`src/rtl/ace_dispatch_pkg.sv`:
```
// Shared types and constants for the decode-to-dispatch scheduler.
package ace_dispatch_pkg;

  localparam int DISP_W = 4;

  typedef enum logic [1:0] {
    ST_RUN     = 2'd0,
    ST_HOLD    = 2'd1,
    ST_RECOVER = 2'd2
  } disp_state_e;

  // Reservation-station id carried per decode way.
  localparam logic RS_ID_RS0 = 1'b0;
  localparam logic RS_ID_RS1 = 1'b1;

endpackage

```
`src/rtl/disp_credit_cnt.sv`:
```
// Free-entry credit counter: take/give per cycle, reload to full, saturating at full.
module disp_credit_cnt #(
  parameter int DEPTH = 8,
  parameter int CW    = $clog2(DEPTH + 1)
) (
  input  logic          clock,
  input  logic          reset,
  input  logic          reload_i,
  input  logic [2:0]    take_i,
  input  logic [2:0]    give_i,
  output logic [CW-1:0] credit_o
);

  localparam logic [CW:0] FULL = (CW+1)'(DEPTH);

  logic [CW-1:0] credit_q;
  logic [CW:0]   add_w;
  logic [CW:0]   take_w;
  logic [CW:0]   sum_w;

  always_comb begin
    take_w = (CW+1)'(take_i);
    add_w  = {1'b0, credit_q} + (CW+1)'(give_i);
    sum_w  = add_w - take_w;
  end

  always_ff @(posedge clock) begin
    if (reset || reload_i) begin
      credit_q <= FULL[CW-1:0];
    end else if (sum_w > FULL) begin
      credit_q <= FULL[CW-1:0];
    end else begin
      credit_q <= sum_w[CW-1:0];
    end
  end

  // Consumers must never return more entries than they hold, nor take more than exist.
  always_ff @(posedge clock) begin
    if (!reset && !reload_i) begin
      assert (add_w >= take_w) else $error("disp_credit_cnt: credit underflow");
      assert (add_w <= FULL + take_w) else $error("disp_credit_cnt: credit overflow");
    end
  end

  assign credit_o = credit_q;

endmodule

```
`src/rtl/dec_dispatch_ctrl.sv`:
```
// In-order 4-way dispatch scheduler: prefix credit check, illegal-instruction hold, flush recovery.
module dec_dispatch_ctrl
  import ace_dispatch_pkg::*;
#(
  parameter int RS_DEPTH  = 8,
  parameter int ROB_DEPTH = 32,
  parameter int CW        = $clog2(ROB_DEPTH + 1)
) (
  input  logic              clock,
  input  logic              reset,
  input  logic              retire_flush_i,
  input  logic [DISP_W-1:0] dec_vld_i,
  input  logic [DISP_W-1:0] dec_rs_id_i,
  input  logic [DISP_W-1:0] dec_illegal_i,
  input  logic [2:0]        rs0_release_i,
  input  logic [2:0]        rs1_release_i,
  input  logic [2:0]        rob_release_i,
  output logic [DISP_W-1:0] disp_vld_o,
  output logic [2:0]        disp_cnt_o,
  output logic              stall_o,
  output logic              excp_pend_o,
  output logic [CW-1:0]     rs0_credit_o,
  output logic [CW-1:0]     rs1_credit_o,
  output logic [CW-1:0]     rob_credit_o,
  output disp_state_e       dbg_state_o
);

  // Handshake: dec_vld_i[k] offers way k; disp_vld_o[k] accepts it in the same cycle.
  // Accepted ways are popped on this edge (disp_cnt_o); unaccepted ways are re-offered later.

  disp_state_e state_q, state_d;
  logic        disp_en;
  logic        blocked;
  logic        fits;
  logic        hit_illegal;
  logic [2:0]  rob_need, rs0_need, rs1_need;

  assign disp_en = (state_q == ST_RUN) && !retire_flush_i && !reset;

  // Cumulative demand including way k must not exceed the registered credit.
  always_comb begin
    disp_vld_o  = '0;
    rob_need    = '0;
    rs0_need    = '0;
    rs1_need    = '0;
    blocked     = 1'b0;
    hit_illegal = 1'b0;
    fits        = 1'b0;
    for (int k = 0; k < DISP_W; k++) begin
      fits = 1'b0;
      if (disp_en && !blocked && dec_vld_i[k]) begin
        if (dec_illegal_i[k]) begin
          fits = (CW'(rob_need) < rob_credit_o);
        end else if (dec_rs_id_i[k] == RS_ID_RS0) begin
          fits = (CW'(rob_need) < rob_credit_o) && (CW'(rs0_need) < rs0_credit_o);
        end else begin
          fits = (CW'(rob_need) < rob_credit_o) && (CW'(rs1_need) < rs1_credit_o);
        end
      end
      if (fits) begin
        disp_vld_o[k] = 1'b1;
        rob_need      = rob_need + 3'd1;
        if (dec_illegal_i[k]) begin
          hit_illegal = 1'b1;
          blocked     = 1'b1;
        end else if (dec_rs_id_i[k] == RS_ID_RS0) begin
          rs0_need = rs0_need + 3'd1;
        end else begin
          rs1_need = rs1_need + 3'd1;
        end
      end else begin
        blocked = 1'b1;
      end
    end
  end

  always_comb begin
    state_d = state_q;
    if (retire_flush_i) begin
      state_d = ST_RECOVER;
    end else begin
      case (state_q)
        ST_RUN:     if (hit_illegal) state_d = ST_HOLD;
        ST_HOLD:    state_d = ST_HOLD;
        ST_RECOVER: state_d = ST_RUN;
        default:    state_d = ST_RUN;
      endcase
    end
  end

  always_ff @(posedge clock) begin
    if (reset) begin
      state_q <= ST_RUN;
    end else begin
      state_q <= state_d;
    end
  end

  assign disp_cnt_o  = rob_need;
  assign stall_o     = (state_q == ST_RUN) && !reset && (|(dec_vld_i & ~disp_vld_o));
  assign excp_pend_o = (state_q == ST_HOLD) && !reset;
  assign dbg_state_o = state_q;

  disp_credit_cnt #(.DEPTH(RS_DEPTH), .CW(CW)) u_rs0_credit (
    .clock    (clock),
    .reset    (reset),
    .reload_i (retire_flush_i),
    .take_i   (rs0_need),
    .give_i   (rs0_release_i),
    .credit_o (rs0_credit_o)
  );

  disp_credit_cnt #(.DEPTH(RS_DEPTH), .CW(CW)) u_rs1_credit (
    .clock    (clock),
    .reset    (reset),
    .reload_i (retire_flush_i),
    .take_i   (rs1_need),
    .give_i   (rs1_release_i),
    .credit_o (rs1_credit_o)
  );

  disp_credit_cnt #(.DEPTH(ROB_DEPTH), .CW(CW)) u_rob_credit (
    .clock    (clock),
    .reset    (reset),
    .reload_i (retire_flush_i),
    .take_i   (rob_need),
    .give_i   (rob_release_i),
    .credit_o (rob_credit_o)
  );

endmodule

```
`config.mk`:
```
export PLATFORM = ihp-sg13g2
export DESIGN_NAME = dec_dispatch_ctrl
export DESIGN_NICKNAME = d
export VERILOG_FILES = /design/src/rtl/ace_dispatch_pkg.sv /design/src/rtl/disp_credit_cnt.sv /design/src/rtl/dec_dispatch_ctrl.sv
export SDC_FILE = /design/constraint.sdc
export NUM_CORES = 1
export LEC_CHECK = 0
export ABC_AREA = 1
export BUFFER_PORTS_ARGS = -buffer_cell sg13g2_buf_2
export CAP_MARGIN = 5
export CELL_PAD_IN_SITES_DETAIL_PLACEMENT = 0
export CELL_PAD_IN_SITES_GLOBAL_PLACEMENT = 1
export CORE_MARGIN = 20
export CORE_UTILIZATION = 45
export CTS_CLUSTER_SIZE = 7
export DETAILED_ROUTE_END_ITERATION = 8
export PLACE_DENSITY_LB_ADDON = 0.3
export SLEW_MARGIN = 10
export SYNTH_ARGS = -nofsm -noshare
export SYNTH_HDL_FRONTEND = slang
export SYNTH_SLANG_ARGS = --single-unit
```
`constraint.sdc`:
```
create_clock -name clock -period 8.7 [get_ports clock]
set_clock_uncertainty 0.05 [all_clocks]
set_input_delay 0.87 -clock clock [delete_from_list [all_inputs] [get_ports clock]]
set_output_delay 0.87 -clock clock [all_outputs]
set_load 0.02 [all_outputs]
```
==> results of run 1 <==
Yosys cell counts, drive strengths merged:
| master | n |
|---|---|
| a22oi | 1 |
| nor4 | 3 |
| nor2 | 44 |
| a21o | 1 |
| buf | 2 |
| dfrbpq | 20 |
| inv | 56 |
| nand3b | 2 |
| nand2 | 91 |
| nor2b | 13 |
| o21ai | 6 |
| tielo | 1 |
| xnor2 | 24 |
| nand4 | 6 |
| a21oi | 19 |
| nor3 | 21 |
| xor2 | 4 |
| and2 | 3 |
| nand3 | 30 |
| tiehi | 1 |
| a221oi | 2 |
| nand2b | 11 |
power by group through the flow:
stage | Clock [W] | Sequential, W | Combinational, W
2_1_floorplan | 0 | 0.000139 | 0.0000503
3_3_place_gp | 0 | 0.000136 | 0.0000736
5_1_grt | 0.0000453 | 0.000135 | 0.0000828
3_5_place_dp | 0 | 0.000136 | 0.0000736
6_report | 0.0000413 | 0.000135 | 0.0000734
4_1_cts | 0.0000427 | 0.000135 | 0.0000740
flip-flops by register name (all words and copies together), names as in the netlist:
register,flops
dbg_state_o,2
u_rob_credit.credit_o,6
u_rs0_credit.credit_o,6
u_rs1_credit.credit_o,6
cell type report:
cell class,count,area [µm²]
flip-flops and latches,20,980
tie cells,24,174
repair buffers,52,472
inverters,56,312
clock buffers,5,72.6
fillers,542,3810
multi-input cells,281,2670
routing by layer:
layer	track usage	wire length (µm)	vias up
Metal1	-	-	1284
Metal2	0.144	4240	978
Metal3	0.112	3920	17
Metal4	0	86	0
Metal5	0	0	-
logic make-up (layout without fill, tap and decap cells):
group,count (synthesis),after routing
other,2,24
flip-flops,20,20
buffers and inverters,58,113
AO/OA/AOI/OAI,29,29
XOR/XNOR,28,28
AND/OR/NAND/NOR,224,224
worst max-delay path by stage:
stage                                start                                  end  cells past startpoint
after floorplan                      reset  u_rob_credit.credit_o[5]$_SDFF_PP1_                     30
final                                reset                              stall_o                     24
after global routing      dec_illegal_i[0]  u_rs0_credit.credit_o[1]$_SDFF_PP0_                     36
after global placement               reset  u_rob_credit.credit_o[1]$_SDFF_PP0_                     32
after detailed placement             reset  u_rs0_credit.credit_o[0]$_SDFF_PP0_                     36
after CTS                            reset                              stall_o                     24
through the flow:
| step | hold slack (ps) | instance area, µm² | worst slack (ps) | total power (W) |
|---|---|---|---|---|
| floorplan | 295 | 4150 | 4990 | 0.000189 |
| detailed placement | 247 | 4610 | 4530 | 0.000210 |
| global placement | 244 | 4610 | 4540 | 0.000210 |
| finish | 255 | 4680 | 4530 | 0.000249 |
| CTS | 254 | 4680 | 4560 | 0.000251 |
| global route | 271 | 4680 | 4290 | 0.000263 |
critical path: cells and delay by family:
family	cells	cell delay [ps]
simple gates	18	1680
compound gates	1	240
xor+xnor	1	170
buf+inv	4	290
==> run metrics, run 1 <==
final setup fails 0; GRT overflow 0; CP max stage delay between 200 and 250 ps; # placed instances 433; Worst Path Required around 7800 ps; Synth Cell Area 3990 µm²; Avg WL per Cell about 19 µm; largest family of logic cells by synthesized area simple AND/OR/NAND/NOR gates; Ports 53; RSZ-0062 raised after global routing no; Final GP Congestion 0.497; pins over their fanout limit 0; CP Max Fanout 6; RR Startpoint u_rs0_credit.credit_o[0]$_SDFF_PP0_; Clk Latency, worst-skew pair 180 ps; Hold Path Cell Cnt 1; reg2reg end u_rs0_credit.credit_o[0]$_SDFF_PP0_; global-route wire length before repair 13,000 µm; Yosys reg bits 20; largest net degree at the start of global routing 9; switching part of the total 0.276; die height 134 µm; synth top area cells dfrbpq_1, nand2_1, xnor2_1, inv_1, nand3_1; Fin. Hold Viols 0; fmax between 200 and 250 MHz; CTS Hold Bufs 0; Yosys top cell by area dfrbpq_1; Core Area around 8500 µm²; die area 18,000 µm²; Synth cell types 30; number of global-route vias before repair between 2,000 and 2,500; mean number of vias per cell 5.20; Comb pwr share 0.294; Leakage Power 249 nW; cell count of the worst reg-to-reg path 36; final cell count without fillers 438; worst path cell trace buf_2, nand2b_2, nor2_2, nor2b_2, nand2_2, inv_4, nand3_1, inv_1, nand2_2, nor2_2, nand3_1, nand2_2, nand2_2, nand2_2, nand2_2, nand3_1, xor2_1, nor2_2, nand2_1, nand2_2, nand3_1, a221oi_1, nor3_1, buf_2; flop2flop setup slack 5200 ps; area added between synthesis and finish 17.3%; Worst EP arrival 3250 ps; PwrDens around 53 nW/µm²; Post-Synthesis Cells 361; # diodes 0; CTS buffer count 5; CP Class in -> out; Antenna Nets Post-Route 0; fin crit period approximately 4200 ps; Initial DRT Pass Iterations 4; share of post-route cells with drive strength above 1 0.235; XOR/XNOR Fraction of Synth Area 0.102; well-tap cell count 0; CTS tree built; Seq pwr share 0.540; Hold Crit Start dbg_state_o[1]$_SDFFE_PP0P_; hold endpoint dbg_state_o[0]$_SDFFE_PP0P_; status finished, final reports clean; CTS Root Cell buf_4; clock slew seen by the registers of the worst setup and hold paths 40 ps; fin util 0.551; Via Count 2,279; Least-Margin Pin Slew about 260 ps; most frequent CP cell nand2_2; Max-slew headroom 0.895; mux contribution to synthesized area 0; Starting Density 0.470; synth warn 1; Fin Setup TNS 0 ps; deepest clock path buffer count 2; initial antenna violation count 0; Post-route DRC 0; slowest CP cell a221oi_1; Startpoint Class input port; commonest cells after routing, fill and taps aside nand2_1, inv_1, buf_2, nor2_1, nand3_1; Net Switching 0.0000688 W; post-CTS setup buffer count 0; # nets final 464; Clock power frac 0.166; total track usage 0.0629; internal power 0.000180 W; Core Rows 24; final WL 8250 µm; fraction of the mapped netlist area in simple logic gates 0.492; Compound-Gate Fraction of Synth Area 0.0754; Num Clock Sinks 20; CP Capture Type primary output; HPWL Detailed just over 7000 µm; H-tree depth 2; Tightest Hold Check Type reg -> reg; syn avg cell area 11.1 µm²; Yosys top cell area share 0.245; PortBufs 52; max cap viols 0; initial drt markers 82; Peak VDD IR 687 µV; die span in x 134 µm; # resized after CTS 0; Max Slew Vio Count 0; most common cell after layout, fill and taps aside nand2_1; sequential share of the synthesized area 0.245; Final period util 0.479
Power figures use the tool's default switching activity.
==> run 2, diff against run 1 <==
- ABC_AREA: 1 -> 0
- clock period: 8.7 -> 3.9 ns (I/O delays scaled with it)
==> run 2 against run 1 <==
Effect of this change: sequential power increased by 110%; clock power increased by 120%; combinational power increased by 59%; register-to-register slack got worse by 4600 ps; via count increased by 42%; power increased by 98%; hold slack got worse by 6.2 ps; critical path depth decreased by 9; critical path type is now reg -> reg.
==> run metrics, run 2 <==
status finished, final reports clean (unchanged); Core Rows 27 (was 24); pins over their fanout limit 0 (unchanged); slowest CP cell or4_1 (was a221oi_1); Ports 53 (unchanged); RR Startpoint u_rs0_credit.credit_o[3]$_SDFF_PP1_ (was u_rs0_credit.credit_o[0]$_SDFF_PP0_); well-tap cell count 0 (unchanged); synth warn 1 (unchanged); cell count of the worst reg-to-reg path 15 (was 36); Max Slew Vio Count 0 (unchanged); Via Count 3,237 (was 2,279); fraction of the mapped netlist area in simple logic gates 0.395 (was 0.492); Crit path buffers/inverters 2 (was 4); HPWL Detailed 10,300 µm (was 7180 µm); Worst Path Required 3920 ps (was 7780 ps); most frequent cells after synthesis a21oi_1, nor2_1, o21ai_1, nand2_1 (was nand2_1, inv_1, nor2_1, nand3_1, xnor2_1); final WL 12,200 µm (was 8250 µm); Num Clock Sinks 20 (unchanged); FF/Latch Area 980 µm² (unchanged); fin crit period 3310 ps; Yosys reg bits 20 (unchanged); mean number of vias per cell 6.45 (was 5.20); most common cell after layout, fill and taps aside buf_2 (was nand2_1); crit path to u_rob_credit.credit_o[2]$_SDFF_PP0_ (was stall_o); deepest clock path buffer count 2 (unchanged); sequential share of the synthesized area 0.187 (was 0.245); fill count 714 (was 542); Yosys top cell area share 0.187 (was 0.245); RSZ-0062 raised after global routing no (unchanged); PortBufs 52 (unchanged); CTS Root Cell buf_4 (unchanged); fmax 302 MHz; delay-heaviest family, CP simple AND/OR/NAND/NOR gates (unchanged); flop2flop setup slack 590 ps (was 5200 ps); # diodes 0 (unchanged); # nets final 528 (was 464); Final GP Congestion 0.509 (was 0.497); Fin Setup TNS 0 ps (unchanged); Least-Margin Pin Slew 413 ps (was 263 ps); global-route wire length before repair 18,700 µm (was 13,000 µm); share of post-route cells with drive strength above 1 0.129 (was 0.235); top-count cell post-synth a21oi_1 (was nand2_1); Worst EP arrival 3330 ps (was 3250 ps); CP Capture Type register (was primary output); XOR/XNOR Fraction of Synth Area 0.0887 (was 0.102); Initial DRT Pass Iterations 4 (unchanged); Starting Density 0.477 (was 0.470); commonest cells after routing, fill and taps aside buf_2, a21oi_1, nor2_1, o21ai_1, nand2_1 (was nand2_1, inv_1, buf_2, nor2_1, nand3_1); worst slack at placement 600 ps (was 4530 ps); total track usage 0.0731 (was 0.0629); CTS tree built (unchanged); synth top area cells dfrbpq_1, xnor2_1, a21oi_1, o21ai_1, nor2_1 (was dfrbpq_1, nand2_1, xnor2_1, inv_1, nand3_1); Final period util 0.849; PwrDens 86.9 nW/µm² (was 53.2 nW/µm²); CTS buffer count 5 (unchanged); largest net degree at the start of global routing 9 (unchanged); Compound-Gate Fraction of Synth Area 0.214 (was 0.0754); CP Max Fanout 8 (was 6); largest family of logic cells by synthesized area simple AND/OR/NAND/NOR gates (unchanged); Post-Synthesis Cells 446 (was 361); # resized after CTS 0 (unchanged); Antenna Nets Post-Route 0 (unchanged); max cap viols 0 (unchanged); die span in x 148 µm (was 134 µm); Fin. Hold Viols 0 (unchanged); H-tree depth 2 (unchanged); Max-slew headroom 0.835 (was 0.895); Post-route DRC 0 (unchanged); die height 148 µm (was 134 µm); Yosys top cell by area dfrbpq_1 (unchanged); ys flop type dfrbpq_1 (unchanged); CP Class reg -> reg (was in -> out); fin util 0.517 (was 0.551); clock slew seen by the registers of the worst setup and hold paths 40 ps (about the same); Peak VDD IR 2010 µV (was 687 µV); Avg WL per Cell 24.4 µm (was 18.8 µm); Tightest Hold Check Type reg -> reg (unchanged); syn avg cell area 11.7 µm² (was 11.1 µm²); critical path depth 15 (was 24); reg2reg end u_rob_credit.credit_o[2]$_SDFF_PP0_ (was u_rs0_credit.credit_o[0]$_SDFF_PP0_); initial drt markers 239 (was 82); die area 21,900 µm² (was 18,000 µm²); number of global-route vias before repair 3,084 (was 2,322); CP max stage delay 330 ps (was 240 ps); worst path cell trace or4_1, nor4_1, or4_1, inv_8, buf_1, a21oi_2, nor2b_2, and3_2, xor2_1, a221oi_1, or3_1, a22oi_1, nand3_1, a221oi_1, and2_1 (was buf_2, nand2b_2, nor2_2, nor2b_2, nand2_2, inv_4, nand3_1, inv_1, nand2_2, nor2_2, nand3_1, nand2_2, nand2_2, nand2_2, nand2_2, nand3_1, xor2_1, nor2_2, nand2_1, nand2_2, nand3_1, a221oi_1, nor3_1, buf_2); Clk Latency, worst-skew pair 190 ps (was 180 ps); final worst setup slack 589 ps (was 4530 ps); Core Area 11,000 µm² (was 8490 µm²); multi-input logic area 3720 µm² (was 2670 µm²); post-CTS setup buffer count 0 (unchanged); Worst Setup SP u_rs0_credit.credit_o[3]$_SDFF_PP1_ (was reset); Leakage Power 340 nW (was 249 nW); Startpoint Class register (was input port); GRT overflow 0 (unchanged); CTS Hold Bufs 0 (unchanged); Synth Cell Area 5240 µm² (was 3990 µm²); mux contribution to synthesized area 0.0139 (was 0); final setup fails 0 (unchanged); area added between synthesis and finish 8.24% (was 17.3%); Synth cell types 36 (was 30); initial antenna violation count 0 (unchanged); Power Total 0.000493 W (was 0.000249 W)
-- run 2: cell types whose count changed after synthesis, moves of 10 or more --
cell,before,now
a21oi_1,15,37
a221oi_1,2,13
a22oi_1,1,12
and2_1,3,14
buf_1,2,21
inv_1,54,26
nand2_1,68,32
nand2_2,23,0
nor2_2,10,0
o21ai_1,6,34
or2_1,0,15
-- run 2: logic make-up after synthesis --
kind of cell | after synthesis
simple gates | 218
compound gates | 108
buf+inv | 62
xor+xnor | 32
flops | 20
mux | 4
other cells | 2
-- run 2: layout make-up --
cell class,count,area share
Multi-Input combinational cell,362,0.657
Sequential cell,20,0.173
Timing Repair Buffer,64,0.0986
Tie cell,24,0.0307
Inverter,27,0.0282
Clock buffer,5,0.0128
-- run 2: metrics by stage --
step	hold WS (ps)	cells	instance area [µm²]
floorplan	281	468	5400
global placement	236	497	5600
detailed placement	242	497	5600
CTS	251	502	5670
global route	272	502	5670
finish	248	502	5670
-- run 2: worst min path at each step --
stage / from / endpoint / slack [ps] / cells after the start
finish: dbg_state_o[1]$_SDFFE_PP0P_ / dbg_state_o[0]$_SDFFE_PP0P_ / 250 / 1
global route: dbg_state_o[1]$_SDFFE_PP0P_ / dbg_state_o[0]$_SDFFE_PP0P_ / 270 / 1
detailed placement: dbg_state_o[1]$_SDFFE_PP0P_ / dbg_state_o[0]$_SDFFE_PP0P_ / 240 / 1
global placement: dbg_state_o[1]$_SDFFE_PP0P_ / dbg_state_o[0]$_SDFFE_PP0P_ / 240 / 1
floorplan: dbg_state_o[1]$_SDFFE_PP0P_ / dbg_state_o[0]$_SDFFE_PP0P_ / 280 / 1
CTS: dbg_state_o[1]$_SDFFE_PP0P_ / dbg_state_o[0]$_SDFFE_PP0P_ / 250 / 1
-- run 2: worst register-to-register path: cells and delay by family (launching register included) --
family	cells	stage delay (ps)
xor+xnor	1	260
flops	1	240
buf+inv	2	210
simple gates	8	1570
compound gates	4	880
-- run 2: report_power, final --
part / total (W) / internal, W / switching (W)
Sequential: 0.000285 / 0.000279 / 0.00000590
Combinational: 0.000117 / 0.0000464 / 0.0000705
Clock: 0.0000908 / 0.0000471 / 0.0000434
Total: 0.000493 / 0.000372 / 0.000120
-- run 2: layer usage --
metal   vias to the layer above  wire [µm]  track usage
Metal1                     1688          -            -
Metal2                     1445       6450        0.184
Metal3                      104       5380        0.116
Metal4                        0        406      0.00128
Metal5                        -          0            0
==> run 3, diff against run 2 <==
- ABC_AREA: 0 -> 1
- CORE_UTILIZATION: 45 -> 42
- clock period: 3.9 -> 3.2 ns (I/O delays scaled with it)
==> run 3 against run 2 <==
Effect of this change: the flow now finishes with violations (negative setup slack); sequential power increased by 27%; sequential share of layout area is 1.9 points lower; flip-flop and latch count is the same; count of clock-buffer cells in the layout unchanged; first-iteration DRC count shrank 22%; design area grew 13%; fmax decreased by 2.6%; global-route usage rose by 0.80 points; final cell count grew 24%; register-to-register slack lost 790 ps; utilization rose by 18 points; critical path type unchanged; largest cell class unchanged.
==> run metrics, run 3 (same netlist as run 1, synthesis figures left out) <==
# nets final 647 (was 528); CTS buffer count 5 (unchanged); global-route wire length before repair 17,600 µm (was 18,700 µm); pins over their fanout limit 0 (unchanged); commonest cells after routing, fill and taps aside buf_1, buf_2, inv_1, nand2_2, nand2_1 (was buf_2, a21oi_1, nor2_1, o21ai_1, nand2_1); die area 18,900 µm² (was 21,900 µm²); Num Clock Sinks 20 (unchanged); Seq pwr share 0.465 (was 0.578); CTS Root Cell buf_4 (unchanged); Via Count 3,139 (was 3,237); FF/Latch Area 983 µm² (was 980 µm²); CP Class reg -> reg (unchanged); Worst Path Required 3210 ps (was 3920 ps); mean number of vias per cell 5.05 (was 6.45); internal power 0.000537 W (was 0.000372 W); Metal3 wire len 4890 µm (was 5380 µm); Worst EP arrival 3410 ps (was 3330 ps); CTS Hold Bufs 0 (unchanged); Starting Density 0.436 (was 0.477); initial drt markers 186 (was 239); Crit path buffers/inverters 6 (was 2); status finished, violations left (was finished, final reports clean); Metal4 routed WL 922 µm (was 406 µm); number of global-route vias before repair 2,995 (was 3,084); Core Area 9160 µm² (was 11,000 µm²); PortBufs 52 (unchanged); final setup fails 15 (was 0); GRT overflow 0 (unchanged); Final GP Congestion 0.529 (was 0.509); Core Rows 25 (was 27); Tightest Hold Check Type in -> reg (was reg -> reg); CP Max Fanout 4 (was 8); Power Total 0.000778 W (was 0.000493 W); Avg WL per Cell 19.5 µm (was 24.4 µm); CTS tree built (unchanged); slowest CP cell dfrbpq_2 (was or4_1); CP max stage delay 200 ps (was 330 ps); Comb pwr share 0.385 (was 0.237); deepest clock path buffer count 2 (unchanged); Max Slew Vio Count 0 (unchanged); Max-slew headroom 0.911 (was 0.835); largest net degree at the start of global routing 8 (was 9); well-tap cell count 0 (unchanged); share of post-route cells with drive strength above 1 0.306 (was 0.129); Fin Setup TNS -2540 ps (was 0 ps); failing checks negative setup slack; Leakage Power 202 nW (was 340 nW); fin crit period 3400 ps (was 3310 ps); H-tree depth 2 (unchanged); Peak VDD IR 3450 µV (was 2010 µV); die height 138 µm (was 148 µm); max cap viols 0 (unchanged); most common cell after layout, fill and taps aside buf_1 (was buf_2); Final period util 1.06 (was 0.849); clock slew seen by the registers of the worst setup and hold paths 40 ps (about the same); delay-heaviest family, CP simple AND/OR/NAND/NOR gates (unchanged); switching part of the total 0.309 (was 0.243); CP Capture Type register (unchanged); Fin Hold WS 250 ps (was 248 ps); Least-Margin Pin Slew 223 ps (was 413 ps); Net Switching 0.000240 W (was 0.000120 W); Initial DRT Pass Iterations 4 (unchanged); die span in x 138 µm (was 148 µm); HPWL Detailed 8110 µm (was 10,300 µm); worst slack at placement -277 ps (was 600 ps); Ports 53 (unchanged); Clk Latency, worst-skew pair 190 ps (about the same); Fin. Hold Viols 0 (unchanged); fill count 509 (was 714); # placed instances 526 (was 497); multi-input logic area 3000 µm² (was 3720 µm²); final cell count without fillers 621 (was 502); Antenna Nets Post-Route 0 (unchanged); final WL 12,100 µm (was 12,200 µm); Startpoint Class register (unchanged); wl on Metal2 6310 µm (was 6450 µm); # diodes 0 (unchanged); total track usage 0.0811 (was 0.0731); Clock power frac 0.150 (was 0.184); final worst setup slack -198 ps (was 589 ps); initial antenna violation count 0 (unchanged); area added between synthesis and finish 60.6% (was 8.24%); most frequent CP cell nand2_2; Post-route DRC 0 (unchanged); RSZ-0062 raised after global routing yes (was no); PwrDens 121 nW/µm² (was 86.9 nW/µm²); fmax 294 MHz (was 302 MHz)
[run 3: final timing paths]
path                                       start                             endpoint  slack, ps  cells past startpoint
max reg2reg  u_rob_credit.credit_o[5]$_SDFF_PP1_  u_rs1_credit.credit_o[0]$_SDFF_PP0_       -200                     39
min                               retire_flush_i          dbg_state_o[1]$_SDFFE_PP0P_        250                      3
max          u_rob_credit.credit_o[5]$_SDFF_PP1_  u_rs1_credit.credit_o[0]$_SDFF_PP0_       -200                     39
min reg2reg          dbg_state_o[1]$_SDFFE_PP0P_          dbg_state_o[0]$_SDFFE_PP0P_        320                      2
[run 3: power groups by stage]
stage / combinational (W) / sequential, W / clock (W)
final: 0.000299 / 0.000362 / 0.000117
after global routing: 0.000331 / 0.000363 / 0.000129
after CTS: 0.000262 / 0.000361 / 0.000121
after detailed placement: 0.000242 / 0.000365 / 0
after global placement: 0.000240 / 0.000364 / 0
after floorplan: 0.000137 / 0.000377 / 0
[run 3: metrics by stage]
| stage | area [µm²] | util |
|---|---|---|
| floorplan | 4150 | - |
| global placement | 5300 | 0.578 |
| detailed placement | 5300 | 0.578 |
| CTS | 5970 | 0.651 |
| global route | 6410 | 0.700 |
| finish | 6410 | 0.700 |
[run 3: metal layers]
| metal | vias up | GRT usage | share of wire |
|---|---|---|---|
| Metal5 | - | 0 | 0 |
| Metal1 | 1651 | - | - |
| Metal4 | 0 | 0.00760 | 0.076 |
| Metal3 | 129 | 0.125 | 0.40 |
| Metal2 | 1359 | 0.202 | 0.52 |
[run 3: layout make-up]
cell class	instances	area share
Clock buffer	5	0.0113
Inverter	56	0.0495
Multi-Input combinational cell	281	0.468
Sequential cell	20	0.153
Tie cell	24	0.0272
Timing Repair Buffer	235	0.290
[run 3: worst register-to-register path: cells and delay by family (launching register included)]
kind	cells	stage delay [ps]
AO/OA/AOI/OAI	2	210
AND/OR/NAND/NOR	31	2300
flip-flops	1	200
buffers and inverters	6	510
[run 3: what timing repair did]
action / CTS / global route
gates resized for setup: 17 / 66
pin swaps: 16 / 41
gates cloned: 0 / 0
setup buffers: 70 / 31
setup endpoints to repair: 13 / 16
